[config.mk]
export PLATFORM = asap7
export DESIGN_NAME = envelope_follower
export DESIGN_NICKNAME = d
export VERILOG_FILES = /design/src/rtl/envelope_pkg.sv /design/src/rtl/env_slew.sv /design/src/rtl/envelope_follower.sv
export SDC_FILE = /design/constraint.sdc
export NUM_CORES = 1
export LEC_CHECK = 0
export ABC_AREA = 1
export BUFFER_PORTS_ARGS = -buffer_cell BUFx3_ASAP7_75t_R
export CAP_MARGIN = 20
export CORE_ASPECT_RATIO = 1.25
export CORE_MARGIN = 1
export CORE_UTILIZATION = 62
export CORNER = TC
export CTS_BUF_LIST = BUFx8_ASAP7_75t_R
export DETAILED_ROUTE_END_ITERATION = 8
export PLACE_DENSITY = 0.82
export SYNTH_ARGS = -nofsm -noshare
export SYNTH_HDL_FRONTEND = slang
export SYNTH_SLANG_ARGS = --single-unit
[constraint.sdc]
# times in ps, capacitances in fF
create_clock -name clk_in -period 890 [get_ports clk_in]
set_input_delay 267 -clock clk_in [delete_from_list [all_inputs] [get_ports clk_in]]
set_output_delay 267 -clock clk_in [all_outputs]
set_load 2 [all_outputs]
[src/rtl/envelope_pkg.sv]
// Shared types and helpers for the per-band envelope follower.
package envelope_pkg;

   typedef enum logic [1:0] {ATTACK, HOLD, RELEASE} env_phase_e;

   localparam logic [31:0] ENV_MAX = 32'h7FFF_FFFF;

   // The most negative sample has no positive twin; clamp it onto the envelope ceiling.
   function automatic logic [31:0] sat_abs(input logic signed [31:0] x);
      logic [31:0] r;
      if (x == 32'sh8000_0000) begin
         r = ENV_MAX;
      end else if (x < 0) begin
         r = 32'(-x);
      end else begin
         r = 32'(x);
      end
      return r;
   endfunction

endpackage

[src/rtl/env_slew.sv]
// Moves an envelope one smoothing step toward a target.
// The step is at least 1 and never crosses the target.
module env_slew (
   input  logic [31:0] i_env,
   input  logic [31:0] i_abs,
   input  logic [4:0]  i_shift,
   output logic [31:0] o_env
);

   logic        w_rising;
   logic        w_falling;
   logic [31:0] w_diff;
   logic [31:0] w_shifted;
   logic [31:0] w_step;

   assign w_rising  = i_abs > i_env;
   assign w_falling = i_env > i_abs;
   assign w_diff    = w_rising ? (i_abs - i_env) : (i_env - i_abs);
   assign w_shifted = w_diff >> i_shift;

   // The shifted step is never larger than the difference, so the step cannot
   // overshoot; forcing a minimum of 1 guarantees exact convergence.
   assign w_step = (w_shifted == 32'd0) ? 32'd1 : w_shifted;

   always_comb begin
      o_env = i_env;
      if (w_rising) begin
         o_env = i_env + w_step;
      end else if (w_falling) begin
         o_env = i_env - w_step;
      end
   end

endmodule

[src/rtl/envelope_follower.sv]
// Rectifies a band sample stream and tracks it with attack/hold/release
// smoothing, emitting the envelope once every DECIM accepted samples.
module envelope_follower
   import envelope_pkg::*;
#(
   parameter int ATTACK_SHIFT  = 4,
   parameter int RELEASE_SHIFT = 10,
   parameter int HOLD_SAMPLES  = 64,
   parameter int DECIM         = 32
) (
   input  logic        clk_in,
   input  logic        rst_n_in,
   input  logic        valid_in,
   input  logic [31:0] sample_in,
   output logic [31:0] env_out,
   output logic        valid_out
);

   localparam logic [4:0]  LP_ATTACK_SHIFT  = 5'(ATTACK_SHIFT);
   localparam logic [4:0]  LP_RELEASE_SHIFT = 5'(RELEASE_SHIFT);
   localparam logic [15:0] LP_HOLD          = 16'(HOLD_SAMPLES);
   localparam logic [15:0] LP_DEC_LAST      = 16'(DECIM - 1);

   logic [31:0] r_abs;
   logic        r_valid1;

   env_phase_e  r_phase;
   env_phase_e  w_phaseNext;
   logic [31:0] r_env;
   logic [31:0] w_envNext;
   logic [15:0] r_hold;
   logic [15:0] w_holdNext;
   logic [15:0] r_dec;
   logic [15:0] w_decNext;
   logic        w_emit;

   logic [31:0] r_envOut;
   logic        r_validOut;

   logic [31:0] w_attackEnv;
   logic [31:0] w_releaseEnv;

   always_ff @(posedge clk_in or negedge rst_n_in) begin
      if (!rst_n_in) begin
         r_abs    <= 32'd0;
         r_valid1 <= 1'b0;
      end else begin
         r_valid1 <= valid_in;
         if (valid_in) begin
            r_abs <= sat_abs(sample_in);
         end
      end
   end

   env_slew u_attack (
      .i_env   (r_env),
      .i_abs   (r_abs),
      .i_shift (LP_ATTACK_SHIFT),
      .o_env   (w_attackEnv)
   );

   env_slew u_release (
      .i_env   (r_env),
      .i_abs   (r_abs),
      .i_shift (LP_RELEASE_SHIFT),
      .o_env   (w_releaseEnv)
   );

   always_ff @(posedge clk_in or negedge rst_n_in) begin
      if (!rst_n_in) begin
         r_phase    <= RELEASE;
         r_env      <= 32'd0;
         r_hold     <= 16'd0;
         r_dec      <= 16'd0;
         r_envOut   <= 32'd0;
         r_validOut <= 1'b0;
      end else begin
         r_phase    <= w_phaseNext;
         r_env      <= w_envNext;
         r_hold     <= w_holdNext;
         r_dec      <= w_decNext;
         r_validOut <= w_emit;
         if (w_emit) begin
            r_envOut <= w_envNext;
         end
      end
   end

   // Attack always wins and re-arms the hold; release only starts once the
   // hold count has drained on non-attack samples.
   always_comb begin
      w_phaseNext = r_phase;
      w_envNext   = r_env;
      w_holdNext  = r_hold;
      w_decNext   = r_dec;
      w_emit      = 1'b0;
      if (r_valid1) begin
         if (r_abs > r_env) begin
            w_envNext   = w_attackEnv;
            w_holdNext  = LP_HOLD;
            w_phaseNext = ATTACK;
         end else if (r_hold != 16'd0) begin
            w_holdNext  = r_hold - 16'd1;
            w_phaseNext = HOLD;
         end else if (r_env > r_abs) begin
            w_envNext   = w_releaseEnv;
            w_phaseNext = RELEASE;
         end
         if (r_dec == LP_DEC_LAST) begin
            w_decNext = 16'd0;
            w_emit    = 1'b1;
         end else begin
            w_decNext = r_dec + 16'd1;
         end
      end
   end

   assign env_out   = r_envOut;
   assign valid_out = r_validOut;

endmodule

==> results of run 1 <==
[placed cells by master (no fill, tap or decap), drive strengths merged, types with 128 or more instances in the layout]
cell and instances:
AND2 128, INV 380, XOR2 136, TIEHI 129, NAND2 273, DFFASRHQN 129, AOI21 280, AO21 157
NOR2 259, OAI21 213
[routing by layer]
layer	routed length [µm]	vias up	global-route usage (%)
M1	-	7562	-
M2	1910	10677	30.5
M3	3240	1181	33.0
M4	628	130	2.64
M5	194	4	3.82
M6	2	0	0
M7	0	-	0
[flip-flops by register name, indices dropped and copies added, names as in the netlist]
register / count
r_dec: 16
r_hold: 16
valid_out: 1
r_valid1: 1
r_abs: 31
r_env: 32
env_out: 32
[worst register-to-register path, delay by kind of cell (launching register included)]
family                     cells  stage delay [ps]
and+or+nand+nor               15              385
xor gates and xnor gates       1               38
adders and majority gates      1               32
AOI/OAI and AO/OA              7              167
buffers and inverters          5              104
DFF                            1               95
[metrics by stage]
stage	utilization, %	worst slack, ps
floorplan	-	82.3
finish	66.6	49.7
global route	66.6	21.9
detailed placement	65.5	40.9
CTS	66.6	58.4
global placement	65.5	45.4
[final cells by class]
| class | count | area, µm² |
|---|---|---|
| Multi-Input combinational cell | 1707 | 186 |
| Fill cell | 2299 | 138 |
| Sequential cell | 129 | 48.9 |
| Inverter | 367 | 16.2 |
| Timing Repair Buffer | 103 | 9.26 |
| Tie cell | 129 | 5.64 |
| Tap cell | 168 | 4.90 |
| Clock buffer | 19 | 3.32 |
| Clock inverter | 13 | 1.05 |
[final timing paths]
kind                           start     endpoint  slack, ps  cells after the start
max                        r_env[28]  env_out[18]         50                     29
min                        r_hold[7]    r_hold[7]         58                      1
max reg2reg                r_env[28]  env_out[18]         50                     29
min reg2reg                r_hold[7]    r_hold[7]         58                      1
max in group asynchronous   rst_n_in    r_dec[12]        542                      2
min in group asynchronous   rst_n_in    valid_out        208                      1
[logic make-up after synthesis]
family                     synth area share, %
and+or+nand+nor                           27.8
AOI/OAI and AO/OA                         32.8
buffers and inverters                     9.28
xor gates and xnor gates                  11.1
DFF                                       18.9
adders and majority gates               0.0790
other                                   0.0169
==> impl_metrics.py, run 1 <==
metrics = {
    "status": {
        "outcome": "finished, final reports clean",
    },
    "worst_setup_path": {
        "cp.buffers_inverters": 5,
        "required_ps": 936,
        "cp_max_fo": 27,
        "slowest_stage": "DFFASRHQNx1",
        "critPathCaptureType": "flop",
        "cp_slowest_stage_delay_ps": 95,
        "cp_top_family": "simple AND/OR/NAND/NOR gates",
        "crit_top_cell": "NOR2x1",
        "crit_path_start_kind": "flop",
        "crit_type": "flop to flop",
        "arrival_ps": 886,
    },
    "synth": {
        "synth_most_common_cell": "INVx1",
        "ys_seq_area_share_pct": 18.9,
        "avgSynthCellArea_um2": 0.113,
        "synth_area_um2": 258,
        "yosysTopAreaCell": "DFFASRHQNx1",
        "synthTopCellsByCount": "355 x INVx1, 280 x AOI21x1, 256 x NAND2x1",
        "synthesis.instances": 2289,
        "synth_top_area_share_pct": 18.9,
        "synthTopCellsByArea": "DFFASRHQNx1 19%, AOI21x1 13%, OAI21x1 9.6%",
        "async_reset_ff_share_pct": 100,
        "synth.distinct_cells": 39,
        "ys_ff_latch": 129,
        "synth.yosys.warnings": 1,
        "yosys_most_used_dff": "DFFASRHQNx1",
    },
    "place": {
        "placedInstanceArea_um2": 270,
        "io_buffers": 67,
        "place.gp.congestion": 0.656,
        "dpl.cell_count": 2603,
        "place_hpwl_mm": 5.18,
    },
    "drt": {
        "drc": 0,
        "wl_mm": 5.98,
        "via_per_inst": 7.42,
        "drt_iter0_drc": 348,
        "vias": 19554,
        "drt-wirelength-per-cell_um": 2.27,
        "detail_route.first_pass.iterations": 4,
        "drt.antenna.violating_nets": 0,
    },
    "floorplan": {
        "die-area_um2": 503,
        "core_area_um2": 413,
        "num_io_pins": 68,
        "die_x_um": 20.3,
        "row_count": 84,
        "start_util_pct": 62.6,
        "die_y_um": 24.8,
    },
    "clocking": {
        "cts_resized": 0,
        "post_cts.repair.setup_buffers": 0,
        "cts.path.max_buffers": 2,
        "htree_num_levels": 4,
        "cts.sinks": 129,
        "cts_root_buf": "BUFx8",
        "insertion_delay_ps": 75,
        "numCtsBuffers": 17,
        "clk_pin_slew_worst_paths_ps": 17,
        "ctsHoldBuffers": 0,
        "cts_tree": "done",
    },
    "flow_run": {
        "max-cap-violations": 0,
    },
    "timing": {
        "period_share_pct": 94.4,
        "hold_ws_ps": 57.9,
        "worstMarginPinSlew_ps": 246,
        "max_freq_mhz": 1190,
        "rsz0062_at_grt": "no",
        "fin_setup_tns_ps": 0,
        "final-hold-violation-count": 0,
        "setup_violations": 0,
        "slew_headroom_pct": 23.0,
        "slew_viol_final": 0,
        "finClkSkew_ps": 12.6,
        "period_minus_slack_ps": 840,
    },
    "final_layout": {
        "antenna_cells": 0,
        "layout.cells.non_filler": 2635,
        "final_cell_area_um2": 275,
        "nets": 2490,
        "drive_gt1_share_pct": 21.9,
        "area_delta_synth_final_pct": 6.35,
    },
    "global_routing": {
        "grt_overflow": 0,
        "grt_pass1_vias": 18205,
        "grt_max_degree": 79,
        "grt_pass1_wl_mm": 9.19,
        "grt.total_usage_pct": 14.5,
    },
    "min_path": {
        "hp-class": "flop to flop",
    },
}
Power of run 1 is left out: the tool's default activity adds up to more than one toggle a clock period on the data nets, which glitch-free logic cannot reach.
==> inputs of run 2 (changes only) <==
--- a/config.mk
+++ b/config.mk
@@ -14,7 +14,9 @@
 export CORNER = TC
 export CTS_BUF_LIST = BUFx8_ASAP7_75t_R
 export DETAILED_ROUTE_END_ITERATION = 8
+export GPL_TIMING_DRIVEN = 1
 export PLACE_DENSITY = 0.82
+export RECOVER_POWER = 25
 export SYNTH_ARGS = -nofsm -noshare
 export SYNTH_HDL_FRONTEND = slang
 export SYNTH_SLANG_ARGS = --single-unit
==> impl_metrics.py, run 2 (synthesis gave the netlist of run 1 again) <==
metrics = {
    "worst_setup_path": {
        "crit_type": "flop to flop",
        "rr_endpoint": "r_env[18]",
        "ff2ff_setup_slack_ps": 49,
        "cp_slowest_stage_delay_ps": 95,
        "slowest_stage": "DFFASRHQNx1",
        "cp_top_family": "simple AND/OR/NAND/NOR gates",
        "reg2reg_from": "r_env[28]",
        "critPathCaptureType": "flop",
        "crit_top_cell": "NOR2x1",
        "path_depth": 29,
        "crit_path_start_kind": "flop",
        "rr_worst_depth": 29,
        "cp_max_fo": 27,
        "arrival_ps": 888,
        "cp.buffers_inverters": 5,
        "required_ps": 937,
    },
    "min_path": {
        "hold-path-endpoint": "r_hold[7]",
        "worstHoldPathCells": 1,
        "hp-class": "flop to flop",
        "worstHoldStart": "r_hold[7]",
    },
    "global_routing": {
        "grt.total_usage_pct": 14.5,
        "grt_overflow": 0,
        "grt_max_degree": 79,
        "grt_pass1_wl_mm": 9.19,
        "grt_pass1_vias": 18205,
    },
    "clocking": {
        "insertion_delay_ps": 75,
        "clk_pin_slew_worst_paths_ps": 17,
        "htree_num_levels": 4,
        "cts.path.max_buffers": 2,
        "cts_root_buf": "BUFx8",
        "cts_tree": "done",
        "cts_resized": 0,
        "ctsHoldBuffers": 0,
        "cts.sinks": 129,
        "numCtsBuffers": 17,
        "post_cts.repair.setup_buffers": 0,
    },
    "status": {
        "outcome": "complete, but fails checks",
        "violations": "slew limit",
    },
    "timing": {
        "period_minus_slack_ps": 841,
        "finClkSkew_ps": 12.4,
        "slew_viol_final": 79,
        "period_share_pct": 94.5,
        "fin_setup_tns_ps": 0,
        "setup_violations": 0,
        "final-hold-violation-count": 0,
        "max_freq_mhz": 1190,
        "worstMarginPinSlew_ps": 335,
        "rsz0062_at_grt": "no",
        "slew_headroom_pct": -4.56,
    },
    "final_layout": {
        "multi_input_area_um2": 186,
        "ff_latch_area_um2": 48.9,
        "drive_gt1_share_pct": 21.9,
        "nets": 2490,
        "most-common-layout-cells": "354 x INVx1, 280 x AOI21x1, 256 x NAND2x1, 248 x NOR2x1, 213 x OAI21x1",
        "area_delta_synth_final_pct": 6.30,
        "fillers": 2299,
        "mostFrequentLayoutCell": "INVx1",
        "antenna_cells": 0,
    },
    "drt": {
        "via_per_inst": 7.42,
        "drc": 0,
        "drt-wirelength-per-cell_um": 2.27,
        "drt.antenna.violating_nets": 0,
        "vias": 19545,
        "wl_mm": 5.98,
        "drt_iter0_drc": 347,
        "detail_route.first_pass.iterations": 4,
    },
    "place": {
        "io_buffers": 67,
        "place_hpwl_mm": 5.18,
        "place.gp.congestion": 0.656,
    },
    "flow_run": {
        "max-cap-violations": 0,
    },
    "floorplan": {
        "die_x_um": 20.3,
        "num_io_pins": 68,
        "core_area_um2": 413,
        "row_count": 84,
        "start_util_pct": 62.6,
        "die_y_um": 24.8,
        "die-area_um2": 503,
    },
}
-- run 2: final cells by class --
class / instances / share of cell area (%)
Clock buffer: 19 / 1.21
Clock inverter: 13 / 0.382
Inverter: 367 / 5.91
Multi-Input combinational cell: 1707 / 67.5
Sequential cell: 129 / 17.8
Tap cell: 168 / 1.78
Tie cell: 129 / 2.05
Timing Repair Buffer: 103 / 3.32
-- run 2: per-layer routing --
metal | vias to the layer above | track usage, % | routed length, µm
M4 | 127 | 2.64 | 615
M2 | 10701 | 30.5 | 1920
M5 | 4 | 3.82 | 196
M1 | 7562 | - | -
M7 | - | 0 | 0
M3 | 1151 | 33.0 | 3240
M6 | 0 | 0 | 0
-- run 2: worst max path at each step --
| stage | from | end |
|---|---|---|
| 4_1_cts | r_env[28] | env_out[18] |
| 2_1_floorplan | sample_in[4] | r_abs[10] |
| 3_3_place_gp | sample_in[4] | r_abs[29] |
| 6_report | r_env[28] | r_env[18] |
| 5_1_grt | r_env[28] | r_env[18] |
| 3_5_place_dp | sample_in[4] | r_abs[29] |
-- run 2: stage by stage --
step / setup WS (ps) / hold WS (ps) / std cells / utilization (%) / cell area, µm²
after floorplan: 82.3 / 56.3 / 2417 / - / 264
after global placement: 45.4 / 57.4 / 2603 / 65.5 / 270
after detailed placement: 40.9 / 59.1 / 2603 / 65.5 / 270
after CTS: 58.4 / 58.7 / 2635 / 66.6 / 275
after global routing: 21.6 / 58.5 / 2635 / 66.6 / 275
final: 49.0 / 57.9 / 2635 / 66.6 / 275
Power of run 2 is left out for the same reason.
==> inputs of run 3 (changes only) <==
--- a/config.mk
+++ b/config.mk
@@ -5,7 +5,6 @@
 export SDC_FILE = /design/constraint.sdc
 export NUM_CORES = 1
 export LEC_CHECK = 0
-export ABC_AREA = 1
 export BUFFER_PORTS_ARGS = -buffer_cell BUFx3_ASAP7_75t_R
 export CAP_MARGIN = 20
 export CORE_ASPECT_RATIO = 1.25
==> impl_metrics.py, run 3 <==
metrics = {
    "status": {
        "outcome": "complete, but fails checks",
        "violations": "slew limit, setup timing",
    },
    "synth": {
        "synth.distinct_cells": 49,
        "yosys_most_used_dff": "DFFASRHQNx1",
        "synthAdderAreaFrac_pct": 3.88,
        "synthTopCellsByArea": "DFFASRHQNx1 22%, XNOR2x2 11%, OA21x2 5.8%",
        "synth_xor_area_share_pct": 14.3,
        "yosys.area_share.simple_pct": 23.9,
        "synth_top_area_share_pct": 21.7,
        "synth-compound-area-share_pct": 30.0,
        "synth.yosys.warnings": 1,
        "synthTopCellsByCount": "149 x XNOR2x2, 138 x INVx1, 135 x AND2x2",
        "synthesis.instances": 1765,
        "synth_area_um2": 225,
        "ys_ff_latch": 129,
        "ys_seq_area_share_pct": 21.7,
        "synth_comb_area_leader": "compound AO/OA/AOI/OAI gates",
        "yosysTopAreaCell": "DFFASRHQNx1",
        "synth_most_common_cell": "XNOR2x2",
        "avgSynthCellArea_um2": 0.128,
        "async_reset_ff_share_pct": 100,
    },
    "drt": {
        "detail_route.first_pass.iterations": 4,
        "vias": 19263,
        "drt.antenna.violating_nets": 0,
        "drt-wirelength-per-cell_um": 2.44,
        "drc": 0,
        "via_per_inst": 7.89,
        "wl_mm": 5.95,
        "drt_iter0_drc": 459,
    },
    "timing": {
        "final-hold-violation-count": 0,
        "setup_violations": 21,
        "max_freq_mhz": 992,
        "fin_setup_tns_ps": -1750,
        "slew_headroom_pct": -33.9,
        "fin_ws_ps": -118,
        "worstMarginPinSlew_ps": 428,
        "slew_viol_final": 83,
        "rsz0062_at_grt": "yes",
        "period_minus_slack_ps": 1008,
        "finClkSkew_ps": 4.88,
        "period_share_pct": 113,
    },
    "clocking": {
        "cts_tree": "done",
        "cts_root_buf": "BUFx8",
        "insertion_delay_ps": 67,
        "clk_pin_slew_worst_paths_ps": 16,
        "cts.path.max_buffers": 2,
        "cts.sinks": 129,
        "htree_num_levels": 4,
        "numCtsBuffers": 17,
        "ctsHoldBuffers": 0,
    },
    "place": {
        "post-place-ws_ps": -116,
        "place_hpwl_mm": 4.94,
        "place.gp.congestion": 0.695,
        "io_buffers": 67,
        "dpl.cell_count": 2392,
    },
    "global_routing": {
        "grt.m3_usage_pct": 35.2,
        "m4_usage_pct": 4.34,
        "grt_overflow": 0,
        "grt_pass1_vias": 17518,
        "grt_pass1_wl_mm": 9.05,
        "busiest_layer": "M3",
        "grt_max_degree": 83,
        "grt.total_usage_pct": 16.2,
        "use_m2_pct": 34.7,
    },
    "floorplan": {
        "start_util_pct": 62.8,
        "row_count": 78,
        "die_x_um": 19.0,
        "die_y_um": 23.3,
        "num_io_pins": 68,
        "die-area_um2": 444,
        "core_area_um2": 358,
    },
    "worst_setup_path": {
        "reg2reg_from": "r_env[30]",
        "rr_worst_depth": 31,
        "ff2ff_setup_slack_ps": -118,
        "crit_path_start_kind": "flop",
        "startpoint": "r_env[30]",
        "arrival_ps": 1055,
        "critPathCaptureType": "flop",
        "cp_max_fo": 5,
        "cp_slowest_stage_delay_ps": 75,
        "slowest_stage": "DFFASRHQNx1",
        "required_ps": 937,
        "crit_type": "flop to flop",
    },
    "final_layout": {
        "area_delta_synth_final_pct": 21.2,
        "drive_gt1_share_pct": 52.5,
        "most-common-layout-cells": "433 x BUFx3, 149 x XNOR2x2, 136 x INVx1, 132 x AND2x2",
        "layout.cells.non_filler": 2441,
        "nets": 2311,
        "mostFrequentLayoutCell": "BUFx3",
        "antenna_cells": 0,
        "fin_util_pct": 76.2,
    },
    "min_path": {
        "worstHoldPathCells": 1,
        "worstHoldStart": "env_out[17]",
        "hp-class": "flop to flop",
    },
    "flow_run": {
        "max-cap-violations": 0,
    },
}
==> run 3: changes by cell type after synthesis, moves of 38 or more <==
| cell | delta |
|---|---|
| OA21x2 | +89 |
| MAJx2 | +65 |
| XOR2x2 | -93 |
| OAI21x1 | -168 |
| XNOR2x2 | +106 |
| OR3x1 | +74 |
| OA211x2 | +38 |
| NAND2x1 | -148 |
| INVx1 | -217 |
| OR2x2 | +55 |
| NOR2x1 | -215 |
| AOI21x1 | -257 |
==> run 3: kinds of logic after synthesis <==
kind of cell	after synthesis
flops	129
buf+inv	236
simple gates	582
other cells	1
fa+ha+maj	66
compound gates	551
xor+xnor	200
==> run 3: worst max-delay path, delay by kind of cell, from the launching register on <==
kind,cells,cell delay (ps)
flip-flops,1,75
adder cells (fa/ha/maj),1,25
XOR/XNOR,1,39
AO/OA/AOI/OAI,13,351
AND/OR/NAND/NOR,12,411
buffers and inverters,4,81
==> run 3: path summary, 6_finish.rpt <==
kind / endpoint
worst max-delay path: env_out[22]
worst max register to register: env_out[22]
worst min register to register: env_out[17]
worst min-delay path: env_out[17]
min in group asynchronous: r_abs[1]
max in group asynchronous: env_out[28]
==> run 3: area by class of cell <==
class	instances	area, µm²
well taps	156	4.55
clock buffers	19	3.32
fillers	1832	85.4
clock inverters	10	0.787
repair buffers	452	40.2
inverters	146	6.55
tie cells	129	5.64
flip-flops and latches	129	48.9
multi-input cells	1400	163
==> run 3: timing repair <==
action	CTS	global route
cloned	2	0
pin swaps	40	5
gates resized for setup	12	3
endpoints found under the setup margin	21	21
setup buffers	12	6
==> run 3: per-layer routing <==
metal	vias to the layer above	part of all wire [%]	routed length [µm]
M1	7166	-	-
M2	10348	30	1760
M3	1543	51	3060
M4	196	15	918
M5	10	3.3	199
M6	0	0.18	11
M7	-	0	0
==> run 3: per-stage QoR <==
| step | hold WS [ps] | instance area, µm² |
|---|---|---|
| 2_1_floorplan | 54.8 | 231 |
| 3_3_place_gp | 56.9 | 266 |
| 3_5_place_dp | 57.5 | 266 |
| 4_1_cts | 57.1 | 272 |
| 5_1_grt | 59.2 | 273 |
| 6_report | 57.5 | 273 |
Power of run 3 is left out for the same reason.
